File: src/rtl/adsr_envelope_pkg.sv
// Shared types and default widths for the ADSR envelope voice stage.
package adsr_envelope_pkg;

    localparam int ENV_BITS_DEFAULT    = 16;
    localparam int RATE_BITS_DEFAULT   = 16;
    localparam int SYNTH_WIDTH_DEFAULT = 16;

    typedef enum logic [2:0] {
        ENV_IDLE    = 3'd0,
        ENV_ATTACK  = 3'd1,
        ENV_DECAY   = 3'd2,
        ENV_SUSTAIN = 3'd3,
        ENV_RELEASE = 3'd4
    } env_state_t;

endpackage

File: src/rtl/adsr_envelope_vca.sv
// Two-stage gain pipeline: signed sample times unsigned envelope level, scaled back by ENV_BITS.
module adsr_envelope_vca #(
    parameter int SYNTH_WIDTH = 16,
    parameter int ENV_BITS    = 16
) (
    input  logic                          clk_in,
    input  logic                          rst_in,
    input  logic signed [SYNTH_WIDTH-1:0] sample_in,
    input  logic        [ENV_BITS-1:0]    level_in,
    output logic signed [SYNTH_WIDTH-1:0] val_out
);

    localparam int PROD_BITS = SYNTH_WIDTH + ENV_BITS + 1;

    logic signed [SYNTH_WIDTH-1:0] sample_q;
    logic        [ENV_BITS-1:0]    level_q;
    logic signed [PROD_BITS-1:0]   product_q;
    logic signed [SYNTH_WIDTH-1:0] val_q;

    // The level is at most just under unity gain, so the scaled product always fits SYNTH_WIDTH.
    always_ff @(posedge clk_in) begin
        if (rst_in) begin
            sample_q  <= '0;
            level_q   <= '0;
            product_q <= '0;
            val_q     <= '0;
        end else begin
            sample_q  <= sample_in;
            level_q   <= level_in;
            product_q <= sample_q * $signed({1'b0, level_q});
            val_q     <= SYNTH_WIDTH'(product_q >>> ENV_BITS);
        end
    end

    assign val_out = val_q;

endmodule

File: src/rtl/adsr_envelope.sv
// ADSR envelope generator with VCA; define ADSR_EXP_RELEASE_EN for exponential release.
module adsr_envelope
    import adsr_envelope_pkg::*;
#(
    parameter int SYNTH_WIDTH = SYNTH_WIDTH_DEFAULT,
    parameter int ENV_BITS    = ENV_BITS_DEFAULT,
    parameter int RATE_BITS   = RATE_BITS_DEFAULT
) (
    input  logic                          clk_in,
    input  logic                          rst_in,
    input  logic                          gate_in,
    input  logic                          tick_in,
    input  logic        [RATE_BITS-1:0]   attack_rate_in,
    input  logic        [RATE_BITS-1:0]   decay_rate_in,
    input  logic        [ENV_BITS-1:0]    sustain_level_in,
    input  logic        [RATE_BITS-1:0]   release_rate_in,
    input  logic signed [SYNTH_WIDTH-1:0] sample_in,
    output logic signed [SYNTH_WIDTH-1:0] val_out,
    output logic        [ENV_BITS-1:0]    env_out,
    output logic                          active_out,
    output logic        [2:0]             state_out
);

    // Signed headroom wide enough for either operand plus carry/borrow.
    localparam int CALC_BITS = ((ENV_BITS > RATE_BITS) ? ENV_BITS : RATE_BITS) + 2;
    localparam logic signed [CALC_BITS-1:0] ENV_MAX_X = CALC_BITS'((64'd1 << ENV_BITS) - 64'd1);
    localparam logic        [ENV_BITS-1:0]  ENV_MAX   = '1;

    env_state_t            state_q, state_d;
    logic [ENV_BITS-1:0]   level_q, level_d;
    logic                  gate_q;
    logic                  active_q;

    logic                  rise_w, fall_w;
    logic signed [CALC_BITS-1:0] lvl_x, sus_x, rel_step_x;
    logic signed [CALC_BITS-1:0] atk_sum_x, dec_diff_x, rel_diff_x;

    assign rise_w = gate_in & ~gate_q;
    assign fall_w = ~gate_in & gate_q;

    always_comb begin
        lvl_x = CALC_BITS'(level_q);
        sus_x = CALC_BITS'(sustain_level_in);
`ifdef ADSR_EXP_RELEASE_EN
        rel_step_x = CALC_BITS'(level_q >> release_rate_in[3:0]);
        if (rel_step_x == '0) begin
            rel_step_x = CALC_BITS'(1);
        end
`else
        rel_step_x = CALC_BITS'(release_rate_in);
`endif
        atk_sum_x  = lvl_x + CALC_BITS'(attack_rate_in);
        dec_diff_x = lvl_x - CALC_BITS'(decay_rate_in);
        rel_diff_x = lvl_x - rel_step_x;
    end

    // Gate edges take priority over the tick; the level is frozen on an edge cycle.
    always_comb begin
        state_d = state_q;
        level_d = level_q;
        if (rise_w) begin
            state_d = ENV_ATTACK;
        end else if (fall_w && (state_q == ENV_ATTACK || state_q == ENV_DECAY ||
                                state_q == ENV_SUSTAIN)) begin
            state_d = ENV_RELEASE;
        end else begin
            case (state_q)
                ENV_SUSTAIN: level_d = sustain_level_in;
                ENV_ATTACK: begin
                    if (tick_in) begin
                        if (atk_sum_x >= ENV_MAX_X) begin
                            level_d = ENV_MAX;
                            state_d = ENV_DECAY;
                        end else begin
                            level_d = ENV_BITS'(atk_sum_x);
                        end
                    end
                end
                ENV_DECAY: begin
                    if (tick_in) begin
                        if (dec_diff_x <= sus_x) begin
                            level_d = sustain_level_in;
                            state_d = ENV_SUSTAIN;
                        end else begin
                            level_d = ENV_BITS'(dec_diff_x);
                        end
                    end
                end
                ENV_RELEASE: begin
                    if (tick_in) begin
                        if (rel_diff_x <= 0) begin
                            level_d = '0;
                            state_d = ENV_IDLE;
                        end else begin
                            level_d = ENV_BITS'(rel_diff_x);
                        end
                    end
                end
                default: ;
            endcase
        end
    end

    always_ff @(posedge clk_in) begin
        if (rst_in) begin
            state_q  <= ENV_IDLE;
            level_q  <= '0;
            gate_q   <= 1'b0;
            active_q <= 1'b0;
        end else begin
            state_q  <= state_d;
            level_q  <= level_d;
            gate_q   <= gate_in;
            active_q <= (state_d != ENV_IDLE);
        end
    end

    assign env_out    = level_q;
    assign state_out  = state_q;
    assign active_out = active_q;

    adsr_envelope_vca #(
        .SYNTH_WIDTH (SYNTH_WIDTH),
        .ENV_BITS    (ENV_BITS)
    ) u_vca (
        .clk_in    (clk_in),
        .rst_in    (rst_in),
        .sample_in (sample_in),
        .level_in  (level_q),
        .val_out   (val_out)
    );

endmodule

File: config.mk
export PLATFORM = ihp-sg13g2
export DESIGN_NAME = adsr_envelope
export DESIGN_NICKNAME = d
export VERILOG_FILES = /design/src/rtl/adsr_envelope_pkg.sv /design/src/rtl/adsr_envelope_vca.sv /design/src/rtl/adsr_envelope.sv
export SDC_FILE = /design/constraint.sdc
export NUM_CORES = 1
export LEC_CHECK = 0
export ABC_CLOCK_PERIOD_IN_PS = 8400
export BUFFER_PORTS_ARGS = -buffer_cell sg13g2_buf_2
export CAP_MARGIN = 10
export CORE_ASPECT_RATIO = 1.1
export CORE_UTILIZATION = 70
export CTS_CLUSTER_DIAMETER = 50
export CTS_CLUSTER_SIZE = 5
export DETAILED_ROUTE_END_ITERATION = 10
export PLACE_DENSITY_LB_ADDON = 0.15
export SYNTH_ARGS = -nofsm -noshare
export SYNTH_HDL_FRONTEND = slang
export SYNTH_SLANG_ARGS = --single-unit
File: constraint.sdc
create_clock -name clk_in -period 8.4 [get_ports clk_in]
set_clock_uncertainty 0.15 [all_clocks]
set_input_delay 0.84 -clock clk_in [delete_from_list [all_inputs] [get_ports clk_in]]
set_output_delay 0.84 -clock clk_in [all_outputs]
set_load 0.03 [all_outputs]
* Yosys cells after proc, flatten, opt, wreduce, memory -nomap -nowiden
Cells that the tools add are included.
Widths: inputs -> output; s select.
** Cells by class
- Multiply operators :: 1
- Equal/unequal tests :: 7
- Mux-type cells :: 16
- Add/subtract/negate cells :: 3
- Bitwise logic cells :: 6
- Reduce and logical (&&, ||, !) cells :: 6
- Order comparisons :: 3
** Operators by type and width (number)
- $mux 16 :: 6
- $pmux 16 s4 :: 1
- $sub 16x16->17 :: 2
- $mul 16x17->32 :: 1
- $mux 3 :: 8
- $add 16x16->17 :: 1
- $ge 17x16->1 const B :: 1
- $le 17x1->1 const B :: 1
- $le 17x17->1 :: 1
- $pmux 3 s3 :: 1
- $eq 3x2->1 const B :: 2
- $ne 2x2->1 const B :: 3
- $reduce_and 6->1 :: 1
- $not 1->1 :: 4
- $reduce_bool 4->1 :: 1
- $eq 3x1->1 const B :: 1
- $eq 3x3->1 const B :: 1
- $reduce_bool 3->1 :: 1
- $and 1x1->1 :: 2
- $logic_or 1x1->1 :: 2
- $logic_and 1x1->1 :: 1
** Word-level totals
- Input bits :: 84
- Output and inout port bits :: 36
- Register bits :: 101
- Logic and storage cells :: 50

* Logic depth before layout (Yosys ltp)
Gate-level depths: netlist of the first run.
- Depth in word-level cells :: 8
- Depth in mapped cells :: 34
- Mapped depth without buffers :: 27

* Modules after synthesis
Synthesis of the first run repeated with hierarchy kept, for this count alone.
** Second synthesis, totals
- Cells, all modules :: 3092
- Area, all modules :: 34523.2 sq um
** Modules (own cells, without submodules)
- adsr_envelope_vca :: instances 1, area an instance 24775.1 sq um, cells each 2210
- adsr_envelope :: instances 1, area an instance 9748.0 sq um, cells each 882

* Least setup slack after synthesis of the first run
No wires, ideal clock.
- Path kind :: input-to-reg
- Start :: input decay_rate_in[0]
- End :: register level_q[3], in the netlist env_out[3]
- Arrival :: 4069 ps
- Library setup time :: 138 ps
- Cell stages on the path :: 32
- Path buffers :: 6
- Path slack :: 4042 ps
- Cell sequence :: buf_2 > nor2b_1 > a221oi_1 > nor3_1 > o21ai_1 > a21oi_1 > o21ai_1 > buf_4 > a21oi_2 > o21ai_1 > a221oi_1 > o21ai_1 > a21oi_1 > o21ai_1 > a21oi_1 > or2_1 > a21o_1 > buf_1 > a21oi_1 > nor2_1 > a21oi_1 > a21oi_2 > or3_1 > o21ai_1 > nor2b_1 > buf_2 > and2_1 > buf_2 > buf_8 > nor2b_1 > nor2_1 > a221oi_1
** Between the ends
- Word-level cells in the longest chain between the ends :: 5
** RTL lines
- start: declaration :: RTL line adsr_envelope.sv:14 : input logic [RATE_BITS-1:0] decay_rate_in,
- $sub 16x16->17 (*) :: RTL line adsr_envelope.sv:53 : dec_diff_x = lvl_x - CALC_BITS'(decay_rate_in);
- $le 17x17->1 :: RTL line adsr_envelope.sv:81 : if (dec_diff_x <= sus_x) begin
- $mux 16 (*) :: RTL line adsr_envelope.sv:81
- $mux 16 (*) :: RTL line adsr_envelope.sv:80 : if (tick_in) begin
- $pmux 16 s4 (*) :: RTL line adsr_envelope.sv:67 : case (state_q)
- end signal: assignment :: RTL line adsr_envelope.sv:112 : level_q <= level_d;
- end: declaration :: RTL line adsr_envelope.sv:30 : logic [ENV_BITS-1:0] level_q, level_d;
Every way passes the cells marked *; elsewhere a longest branch is shown, timed or not. The select of a mux whose other input is x is not followed.
A chain may end at the register's enable or synchronous reset.

* Final worst setup path of the first run
- Start :: register u_vca.sample_q[2]
- End :: register u_vca.product_q[29]
** Between the ends
- Word-level cells in the longest chain between the ends :: 1
** RTL lines
- start: declaration :: RTL line adsr_envelope_vca.sv:15 : logic signed [SYNTH_WIDTH-1:0] sample_q;
- start signal: assignment :: RTL line adsr_envelope_vca.sv:28 : sample_q <= sample_in;
- $mul 16x17->32 :: RTL line adsr_envelope_vca.sv:30 : product_q <= sample_q * $signed({1'b0, level_q});
- end signal: assignment :: RTL line adsr_envelope_vca.sv:30
- end: declaration :: RTL line adsr_envelope_vca.sv:17 : logic signed [PROD_BITS-1:0] product_q;
Every way passes these cells.

==> run_results.csv, run 1 <==
group,metric,value,unit
global_route,grt_max_degree,17,
route,viasPerCell,6.38,
sta,worst_pin_slew,0.508,ns
yosys,ys_seq_area_frac,0.137,
finish,antenna_cells,0,
finish,nNetsFinal,2851,
floorplanning,n_tap_cell,0,
global_route,grt_use_total,0.141,
sta,rsz0062_at_grt,"false",
clock_network,clk_pin_slew,0.03,ns
yosys,yosysTopAreaCellShare,0.193,
clock_network,cts_tree,"done",
floorplanning,start_util,0.711,
pwr,p_switching,0.365,mW
yosys,syn_inst,2633,
finish,drive_gt1_frac,0.0674,
global_route,overflow,0,
floorplanning,die_area,59200,sq um
floorplanning,die_w,234,um
clock_network,clock_latency,0.30,ns
sta,finalHoldViolCount,0,
route,drtIter0Drc,1551,
clock_network,cts_root_buf,"buf_8",
global_route,grt_pass1_wl,103000,um
clock_network,numClockSinks,85,
route,antenna_left,0,
pwr,vdd_drop_max,0.839,mV
global_route,antenna_found_initial,0,
sta,finalCritPeriodShare,0.613,
clock_network,cts_setup_buffers,0,
placed_design,routabilityCongestion,0.557,
job,cap_violations,0,
pwr,p_clk_frac,0.312,
sta,slew_headroom,0.798,
worst_setup_path,arrival,5.18,ns
worst_setup_path,slowest_stage,"o21ai_1",
pwr,internal_power,1.00,mW
min_path,hp-class,"reg2reg",
worst_setup_path,endpoint_kind,"register",
worst_setup_path,cp_top_family,"compound AO/OA/AOI/OAI gates",
yosys,yosysUniqueCellTypes,39,
placed_design,dp_cells,2748,
yosys,synth_warnings,1,
clock_network,cts_hold_buf,0,
worst_setup_path,cp_num_buf_inv,4,
yosys,syn_area,30400,sq um
pwr,leakage,863,nW
pwr,power.share.switching,0.267,
sta,setup_tns,0,ns
finish,utilization,0.729,
finish,num-fill-cells,2224,
yosys,yosysTopAreaCell,"xnor2_1",
placed_design,hpwl,53600,um
route,dr.pass1.iters,5,
worst_setup_path,required,8.43,ns
pwr,powerDensity,43.9,nW/um^2
clock_network,numCtsBuffers,17,
pwr,seqPwrFrac,0.432,
run_status,failed_checks,"max-fanout violations",
floorplanning,num_rows,57,
finish,regArea,4160,sq um
worst_setup_path,crit_path_start_kind,"register",
pwr,p_comb_frac,0.256,
clock_network,clk_path_buf_depth,2,
route,drc,0,
yosys,synth_area_leaders,"xnor2_1 19%, dfrbpq_1 14%, nand2_1 9.5%, o21ai_1 7.4%, xor2_1 5.6%",
route,totalWireLength,64500,um
worst_setup_path,critPathMaxStageDelay,0.28,ns
yosys,yosys_register_bits,85,
worst_setup_path,path_common_cell,"o21ai_1",
sta,finalSetupViolCount,0,
floorplanning,core_area,42700,sq um
pwr,total_power,1.37,mW
floorplanning,num_io_pins,120,
route,routedWlPerCell,23.2,um
worst_setup_path,critPathMaxFanout,8,
finish,multi_input_area,22900,sq um
global_route,grt_pass1_vias,16400,
yosys,synth_ff_type,"dfrbpq_1",
sta,drv_slew,0,
clock_network,htreeDepth,4,
route,routed-via-count,17700,
finish,layout.cells.non_filler,2776,
run_status,status,"finished, violations left",
clock_network,ctsResizeCount,0,
sta,fmax,0.194,GHz
sta,min_period,5.15,ns
placed_design,io_buffers,119,
worst_setup_path,worstSetupPathType,"reg2reg",
sta,drv_fanout,1,
finish,areaGrowthSynthToFinish,2.52,%
floorplanning,die_y,253,um
sta,fin_hold_ws,0.108,ns
yosys,synth_area_per_cell,11.5,sq um
[layout make-up]
type | instances | area share
tie cells | 85 | 0.0198
inverters | 96 | 0.0169
multi-input cells | 2225 | 0.737
repair buffers | 257 | 0.0669
flip-flops and latches | 85 | 0.134
clock buffers | 17 | 0.0241
clock inverters | 11 | 0.00192
[layer usage]
metal / part of all wire / vias up / track usage / routed length, um
Metal1: - / 8865 / - / -
Metal2: 0.51 / 7894 / 0.364 / 32600
Metal3: 0.40 / 924 / 0.204 / 26000
Metal4: 0.091 / 16 / 0.0141 / 5870
Metal5: 0.00085 / - / 0 / 55
[synth_stat cells, types with 10 or more instances]
library cell / instances
and2_1: 72
a21o_1: 53
buf_4: 24
buf_8: 33
nand4_1: 29
a221oi_1: 45
nor2b_1: 92
or2_1: 64
nor4_1: 10
xnor2_1: 403
nor2_1: 225
mux2_1: 16
xor2_1: 117
nor3_1: 50
nand3_1: 45
nand2_2: 26
a22oi_1: 62
nand2b_1: 59
a21oi_1: 158
dfrbpq_1: 85
buf_2: 42
o21ai_1: 249
nand2_1: 398
buf_1: 119
inv_1: 94
[placed cells by master (no fill, tap or decap), types with 3 or more instances in the layout]
master / count
nor2_2: 7
a21oi_1: 158
and2_1: 72
or2_1: 64
a22oi_1: 62
buf_1: 138
or4_1: 5
dfrbpq_1: 85
tiehi: 85
mux2_1: 16
o21ai_1: 249
a21oi_2: 8
nand2_2: 26
nand3_1: 45
nand2b_1: 59
inv_1: 105
nor2_1: 225
nor3_1: 50
a221oi_1: 45
nor2b_1: 92
nand3b_1: 8
xnor2_1: 403
nand2_1: 398
and3_1: 8
xor2_1: 117
nor4_1: 10
nand4_1: 29
buf_2: 119
or3_1: 7
buf_16: 16
a21o_2: 3
a21o_1: 53
[state kept, by name (all words and copies together), names as in the netlist]
register / count
env_out: 16
u_vca.level_q: 16
u_vca.product_q: 16
u_vca.sample_q: 16
u_vca.val_out: 16
state_out: 3
active_out: 1
gate_q: 1
[power groups by stage]
stage | sequential, mW | combinational, mW | clock, mW
finish | 0.590 | 0.350 | 0.426
global route | 0.592 | 0.383 | 0.446
CTS | 0.590 | 0.343 | 0.431
detailed placement | 0.595 | 0.340 | 0
global placement | 0.594 | 0.330 | 0
floorplan | 0.591 | 0.280 | 0
[logic make-up (layout without fill, tap and decap cells)]
family          Yosys count  in the layout  synth area share
xor+xnor                520            520             0.249
simple gates           1111           1111             0.304
compound gates          578            578             0.193
other cells               1             85          0.000239
mux                      16             16           0.00956
buf+inv                 322            381             0.107
flops                    85             85             0.137
[path summary, 6_finish.rpt]
path / from / endpoint / slack (ns) / depth (start not counted)
hold / removal: u_vca.product_q[26] / u_vca.val_out[10] / 0.11 / 1
setup / recovery: u_vca.sample_q[2] / u_vca.product_q[29] / 3.25 / 31
setup reg to reg: u_vca.sample_q[2] / u_vca.product_q[29] / 3.25 / 31
hold reg to reg: u_vca.product_q[26] / u_vca.val_out[10] / 0.11 / 1
[metrics by stage]
step	area (sq um)	setup slack [ns]
after detailed placement	30300	3.21
after global placement	30300	3.38
after CTS	31100	3.30
after global routing	31100	2.88
after floorplan	31000	4.04
final	31100	3.25
Note: power is estimated with default switching activity, not from simulation.
==> inputs of run 2 (changes only) <==
--- a/config.mk
+++ b/config.mk
@@ -5,11 +5,11 @@
 export SDC_FILE = /design/constraint.sdc
 export NUM_CORES = 1
 export LEC_CHECK = 0
-export ABC_CLOCK_PERIOD_IN_PS = 8400
+export ABC_CLOCK_PERIOD_IN_PS = 4900
 export BUFFER_PORTS_ARGS = -buffer_cell sg13g2_buf_2
 export CAP_MARGIN = 10
 export CORE_ASPECT_RATIO = 1.1
-export CORE_UTILIZATION = 70
+export CORE_UTILIZATION = 65
 export CTS_CLUSTER_DIAMETER = 50
 export CTS_CLUSTER_SIZE = 5
 export DETAILED_ROUTE_END_ITERATION = 10
==> constraint.sdc (replaced) <==
create_clock -name clk_in -period 4.9 [get_ports clk_in]
set_clock_uncertainty 0.15 [all_clocks]
set_input_delay 0.49 -clock clk_in [delete_from_list [all_inputs] [get_ports clk_in]]
set_output_delay 0.49 -clock clk_in [all_outputs]
set_load 0.03 [all_outputs]
==> run_results.csv, run 2 (synthesized netlist as in run 1, its figures left out) <==
group,metric,value,unit
sta,slew_headroom,0.756,
floorplanning,die_w,241,um
route,drc,0,
sta,setup_tns,0,ns
placed_design,dp_cells,2769,
route,dr.pass1.iters,4,
pwr,internal_power,1.73,mW
worst_setup_path,slowest_stage,"dfrbpq_1",
worst_setup_path,reg2reg_depth,31,
global_route,antenna_found_initial,0,
sta,rsz0062_at_grt,"true",
worst_setup_path,arrival,4.74,ns
worst_setup_path,endpoint_kind,"register",
sta,fin_hold_ws,0.107,ns
sta,min_period,4.71,ns
worst_setup_path,cp-endpoint,"u_vca.product_q[29]",
floorplanning,die_y,262,um
sta,fmax,0.212,GHz
pwr,p_clk_frac,0.309,
worst_setup_path,worstSetupPathType,"reg2reg",
placed_design,routabilityCongestion,0.559,
worst_setup_path,path_common_cell,"xnor2_1",
floorplanning,core_area,45800,sq um
finish,antenna_cells,0,
route,totalWireLength,65400,um
placed_design,io_buffers,119,
run_status,status,"finished, violations left",
worst_setup_path,crit_start,"u_vca.sample_q[9]",
finish,nNetsFinal,2935,
sta,worst_pin_slew,0.612,ns
min_path,hp-class,"reg2reg",
floorplanning,n_tap_cell,0,
route,dr_wl_metal4,5170,um
clock_network,numClockSinks,85,
clock_network,numCtsBuffers,17,
finish,design_area,31900,sq um
placed_design,place_ws,0.0760,ns
clock_network,clk_pin_slew,0.03,ns
worst_setup_path,crit_path_start_kind,"register",
route,viasPerCell,6.23,
sta,drv_slew,0,
placed_design,hpwl,53100,um
run_status,failed_checks,"max-fanout violations",
floorplanning,num_io_pins,120,
route,routed-via-count,17800,
worst_setup_path,critPathMaxFanout,7,
pwr,power.share.switching,0.267,
route,routedWlPerCell,22.9,um
floorplanning,die_area,63100,sq um
clock_network,htreeDepth,4,
clock_network,cts_hold_buf,0,
pwr,leakage,1010,nW
worst_setup_path,r2r_end,"u_vca.product_q[29]",
global_route,overflow,0,
route,routed-wl-metal3,26600,um
finish,layout.cells.non_filler,2860,
worst_setup_path,crit-reg2reg-launch,"u_vca.sample_q[9]",
job,cap_violations,0,
pwr,vdd_drop_max,4.82,mV
global_route,grt_pass1_wl,102000,um
worst_setup_path,required,4.92,ns
sta,drv_fanout,1,
global_route,grt_pass1_vias,16500,
pwr,seqPwrFrac,0.428,
finish,areaGrowthSynthToFinish,5.03,%
global_route,grt_use_total,0.132,
route,drtIter0Drc,1352,
floorplanning,num_rows,59,
clock_network,cts_tree,"done",
route,wl_metal2,33600,um
clock_network,clock_latency,0.29,ns
sta,finalCritPeriodShare,0.961,
worst_setup_path,reg2reg_slack,0.19,ns
sta,layout_setup_ws,0.189,ns
sta,finalSetupViolCount,0,
finish,layout_common_cells,"403 x xnor2_1, 396 x nand2_1, 249 x o21ai_1",
finish,layout_commonest_cell,"xnor2_1",
clock_network,clk_path_buf_depth,2,
placed_design,post_dp_cell_area,30500,sq um
floorplanning,start_util,0.663,
worst_setup_path,critPathMaxStageDelay,0.28,ns
pwr,powerDensity,74.2,nW/um^2
global_route,grt_max_degree,17,
sta,finalHoldViolCount,0,
clock_network,cts_root_buf,"buf_8",
pwr,p_comb_frac,0.264,
pwr,p_switching,0.632,mW
finish,drive_gt1_frac,0.0892,
route,antenna_left,0,
==> run 2: cell count changes in the layout (fill, tap and decap cells not counted), sizes merged <==
| cell | previous run | this run |
|---|---|---|
| buf | 274 | 358 |
==> run 2: per-layer routing <==
metal	vias to the layer above	track usage	share of wire
Metal3	825	0.192	0.41
Metal4	2	0.00584	0.079
Metal1	9024	-	-
Metal5	-	0	0.000046
Metal2	7955	0.345	0.51
==> run 2: worst max-delay path: cells and delay by family, from the launching register on <==
family | cells | cell delay, ns
flops | 1 | 0.28
compound gates | 12 | 1.29
simple gates | 5 | 0.63
buf+inv | 4 | 0.55
xor+xnor | 10 | 1.65
==> run 2: what timing repair did <==
action,in CTS,in global routing
gates resized for setup,0,41
endpoints found under the setup margin,0,15
setup buffers,0,63
==> run 2: worst min-delay path by stage <==
stage	cells past startpoint	to	slack, ns	startpoint
2_1_floorplan	1	u_vca.val_out[0]	0.1	u_vca.product_q[16]
3_3_place_gp	1	u_vca.val_out[12]	0.1	u_vca.product_q[28]
3_5_place_dp	1	u_vca.val_out[12]	0.10	u_vca.product_q[28]
4_1_cts	1	u_vca.val_out[12]	0.11	u_vca.product_q[28]
5_1_grt	1	u_vca.val_out[12]	0.12	u_vca.product_q[28]
6_report	1	u_vca.val_out[12]	0.11	u_vca.product_q[28]
==> run 2: final cells by class <==
| cell class | count | area, sq um |
|---|---|---|
| multi-input cells | 2225 | 23000 |
| tie cells | 85 | 617 |
| clock buffers | 17 | 749 |
| inverters | 96 | 526 |
| repair buffers | 341 | 2780 |
| clock inverters | 11 | 59.9 |
| fillers | 2445 | 13900 |
| flip-flops and latches | 85 | 4190 |
==> run 2: through the flow <==
| step | power (mW) | util |
|---|---|---|
| floorplan | 1.49 | - |
| global placement | 1.58 | 0.666 |
| detailed placement | 1.60 | 0.666 |
| CTS | 2.34 | 0.683 |
| global route | 2.46 | 0.696 |
| finish | 2.37 | 0.696 |
==> run 2: power by group through the flow <==
stage	clock network, mW	logic [mW]	registers (mW)
floorplan	0	0.480	1.01
global placement	0	0.567	1.02
detailed placement	0	0.584	1.02
CTS	0.739	0.590	1.01
global route	0.764	0.683	1.02
finish	0.730	0.624	1.01
==> inputs of run 3 (changes only) <==
--- a/config.mk
+++ b/config.mk
@@ -8,8 +8,10 @@
 export ABC_CLOCK_PERIOD_IN_PS = 4900
 export BUFFER_PORTS_ARGS = -buffer_cell sg13g2_buf_2
 export CAP_MARGIN = 10
+export CELL_PAD_IN_SITES_DETAIL_PLACEMENT = 1
+export CELL_PAD_IN_SITES_GLOBAL_PLACEMENT = 2
 export CORE_ASPECT_RATIO = 1.1
-export CORE_UTILIZATION = 65
+export CORE_UTILIZATION = 39
 export CTS_CLUSTER_DIAMETER = 50
 export CTS_CLUSTER_SIZE = 5
 export DETAILED_ROUTE_END_ITERATION = 10
==> run_results.csv, run 3 (synthesized netlist as in run 1, its figures left out) <==
group,metric,value,unit
sta,finalSetupViolCount,0,
floorplanning,num_rows,77,
finish,areaGrowthSynthToFinish,6.39,%
sta,drv_slew,0,
clock_network,clock_latency,0.22,ns
worst_setup_path,arrival,4.53,ns
clock_network,numCtsBuffers,17,
clock_network,cts_tree,"done",
sta,finalCritPeriodShare,0.934,
worst_setup_path,path_common_cell,"xnor2_1",
worst_setup_path,r2r_end,"u_vca.product_q[29]",
sta,setup_tns,0,ns
global_route,grt_max_degree,17,
placed_design,io_buffers,119,
floorplanning,die_y,328,um
floorplanning,core_area,77300,sq um
finish,regArea,4200,sq um
floorplanning,num_io_pins,120,
job,cap_violations,0,
pwr,internal_power,1.75,mW
run_status,failed_checks,"max-fanout violations",
route,routed-via-count,17400,
clock_network,clk_pin_slew,0.03,ns
finish,layout_common_cells,"403 x xnor2_1, 393 x nand2_1, 249 x o21ai_1",
pwr,p_comb_frac,0.266,
floorplanning,die_area,98600,sq um
sta,fmax,0.219,GHz
run_status,status,"finished, violations left",
route,antenna_left,0,
sta,min_period,4.58,ns
route,dr.pass1.iters,7,
worst_setup_path,worstSetupPathType,"reg2reg",
route,viasPerCell,5.98,
worst_setup_path,cp-endpoint,"u_vca.product_q[29]",
finish,antenna_cells,0,
worst_setup_path,crit_path_start_kind,"register",
finish,nNetsFinal,2981,
sta,rsz0062_at_grt,"true",
finish,utilization,0.418,
route,routedWlPerCell,26.3,um
floorplanning,n_tap_cell,0,
worst_setup_path,crit-reg2reg-launch,"u_vca.level_q[3]",
global_route,overflow,0,
clock_network,clk_path_buf_depth,2,
clock_network,cts_root_buf,"buf_16",
placed_design,dp_cells,2782,
global_route,grt_pass1_vias,17700,
floorplanning,start_util,0.393,
min_path,whs_path_depth,1,
placed_design,routabilityCongestion,0.515,
pwr,seqPwrFrac,0.422,
finish,layout_commonest_cell,"xnor2_1",
worst_setup_path,reg2reg_depth,33,
placed_design,hpwl,64000,um
sta,finalHoldViolCount,0,
worst_setup_path,reg2reg_slack,0.32,ns
clock_network,htreeDepth,4,
worst_setup_path,required,4.85,ns
pwr,power.share.switching,0.271,
pwr,total_power,2.41,mW
floorplanning,die_w,301,um
finish,layout.cells.non_filler,2906,
route,drc,0,
sta,drv_fanout,1,
finish,drive_gt1_frac,0.0881,
pwr,p_switching,0.652,mW
clock_network,numClockSinks,85,
worst_setup_path,critPathMaxFanout,8,
global_route,grt_use_total,0.0995,
route,totalWireLength,76500,um
pwr,powerDensity,74.6,nW/um^2
pwr,vdd_drop_max,5.97,mV
finish,num-fill-cells,6082,
pwr,leakage,2630,nW
global_route,antenna_found_initial,0,
finish,multi_input_area,23000,sq um
worst_setup_path,slowest_stage,"dfrbpq_2",
pwr,p_clk_frac,0.311,
worst_setup_path,crit_start,"u_vca.level_q[3]",
global_route,grt_pass1_wl,118000,um
worst_setup_path,critPathMaxStageDelay,0.24,ns
route,drtIter0Drc,887,
sta,worst_pin_slew,0.575,ns
sta,slew_headroom,0.771,
min_path,hp-class,"reg2reg",
worst_setup_path,endpoint_kind,"register",
run 3: power by group through the flow:
stage / registers [mW] / logic, mW / clock network, mW
floorplan: 1.01 / 0.480 / 0
global placement: 1.02 / 0.594 / 0
detailed placement: 1.02 / 0.607 / 0
CTS: 1.02 / 0.611 / 0.763
global route: 1.02 / 0.709 / 0.790
finish: 1.02 / 0.642 / 0.750
run 3: worst min-delay path by stage:
stage,start,to
after floorplan,u_vca.product_q[16],u_vca.val_out[0]
after global placement,u_vca.product_q[26],u_vca.val_out[10]
after detailed placement,u_vca.product_q[27],u_vca.val_out[11]
after CTS,u_vca.product_q[22],u_vca.val_out[6]
after global routing,u_vca.product_q[30],u_vca.val_out[14]
final,u_vca.product_q[27],u_vca.val_out[11]
run 3: per-layer routing:
layer | track usage | vias up | wire, um
Metal1 | - | 9124 | -
Metal2 | 0.256 | 7978 | 42800
Metal3 | 0.150 | 286 | 31500
Metal4 | 0.00137 | 2 | 2170
Metal5 | 0 | - | 12
run 3: worst max-delay path: cells and delay by family, from the launching register on:
kind	cells	cell delay [ns]
AND/OR/NAND/NOR	5	0.52
flip-flops	1	0.24
XOR/XNOR	10	1.29
AO/OA/AOI/OAI	11	1.34
buffers and inverters	7	0.89
run 3: through the flow:
step | area, sq um | setup slack [ns] | hold WS [ns]
2_1_floorplan | 31000 | 0.892 | 0.0964
3_3_place_gp | 30600 | 0.0685 | 0.0984
3_5_place_dp | 30600 | -0.137 | 0.102
4_1_cts | 31500 | 0.0743 | 0.107
5_1_grt | 32300 | -0.0768 | 0.119
6_report | 32300 | 0.325 | 0.109
run 3: cell type report:
type | count | area share
clock inverter | 11 | 0.00185
tie | 85 | 0.0191
inverter | 96 | 0.0163
timing repair buffer | 387 | 0.0973
sequential | 85 | 0.130
multi-input combinational | 2225 | 0.712
clock buffer | 17 | 0.0239
run 3: repair_timing:
item	CTS	global route
endpoints found under the setup margin	0	23
hold buffers	0	0
gates resized for setup	0	48
setup buffers	0	96
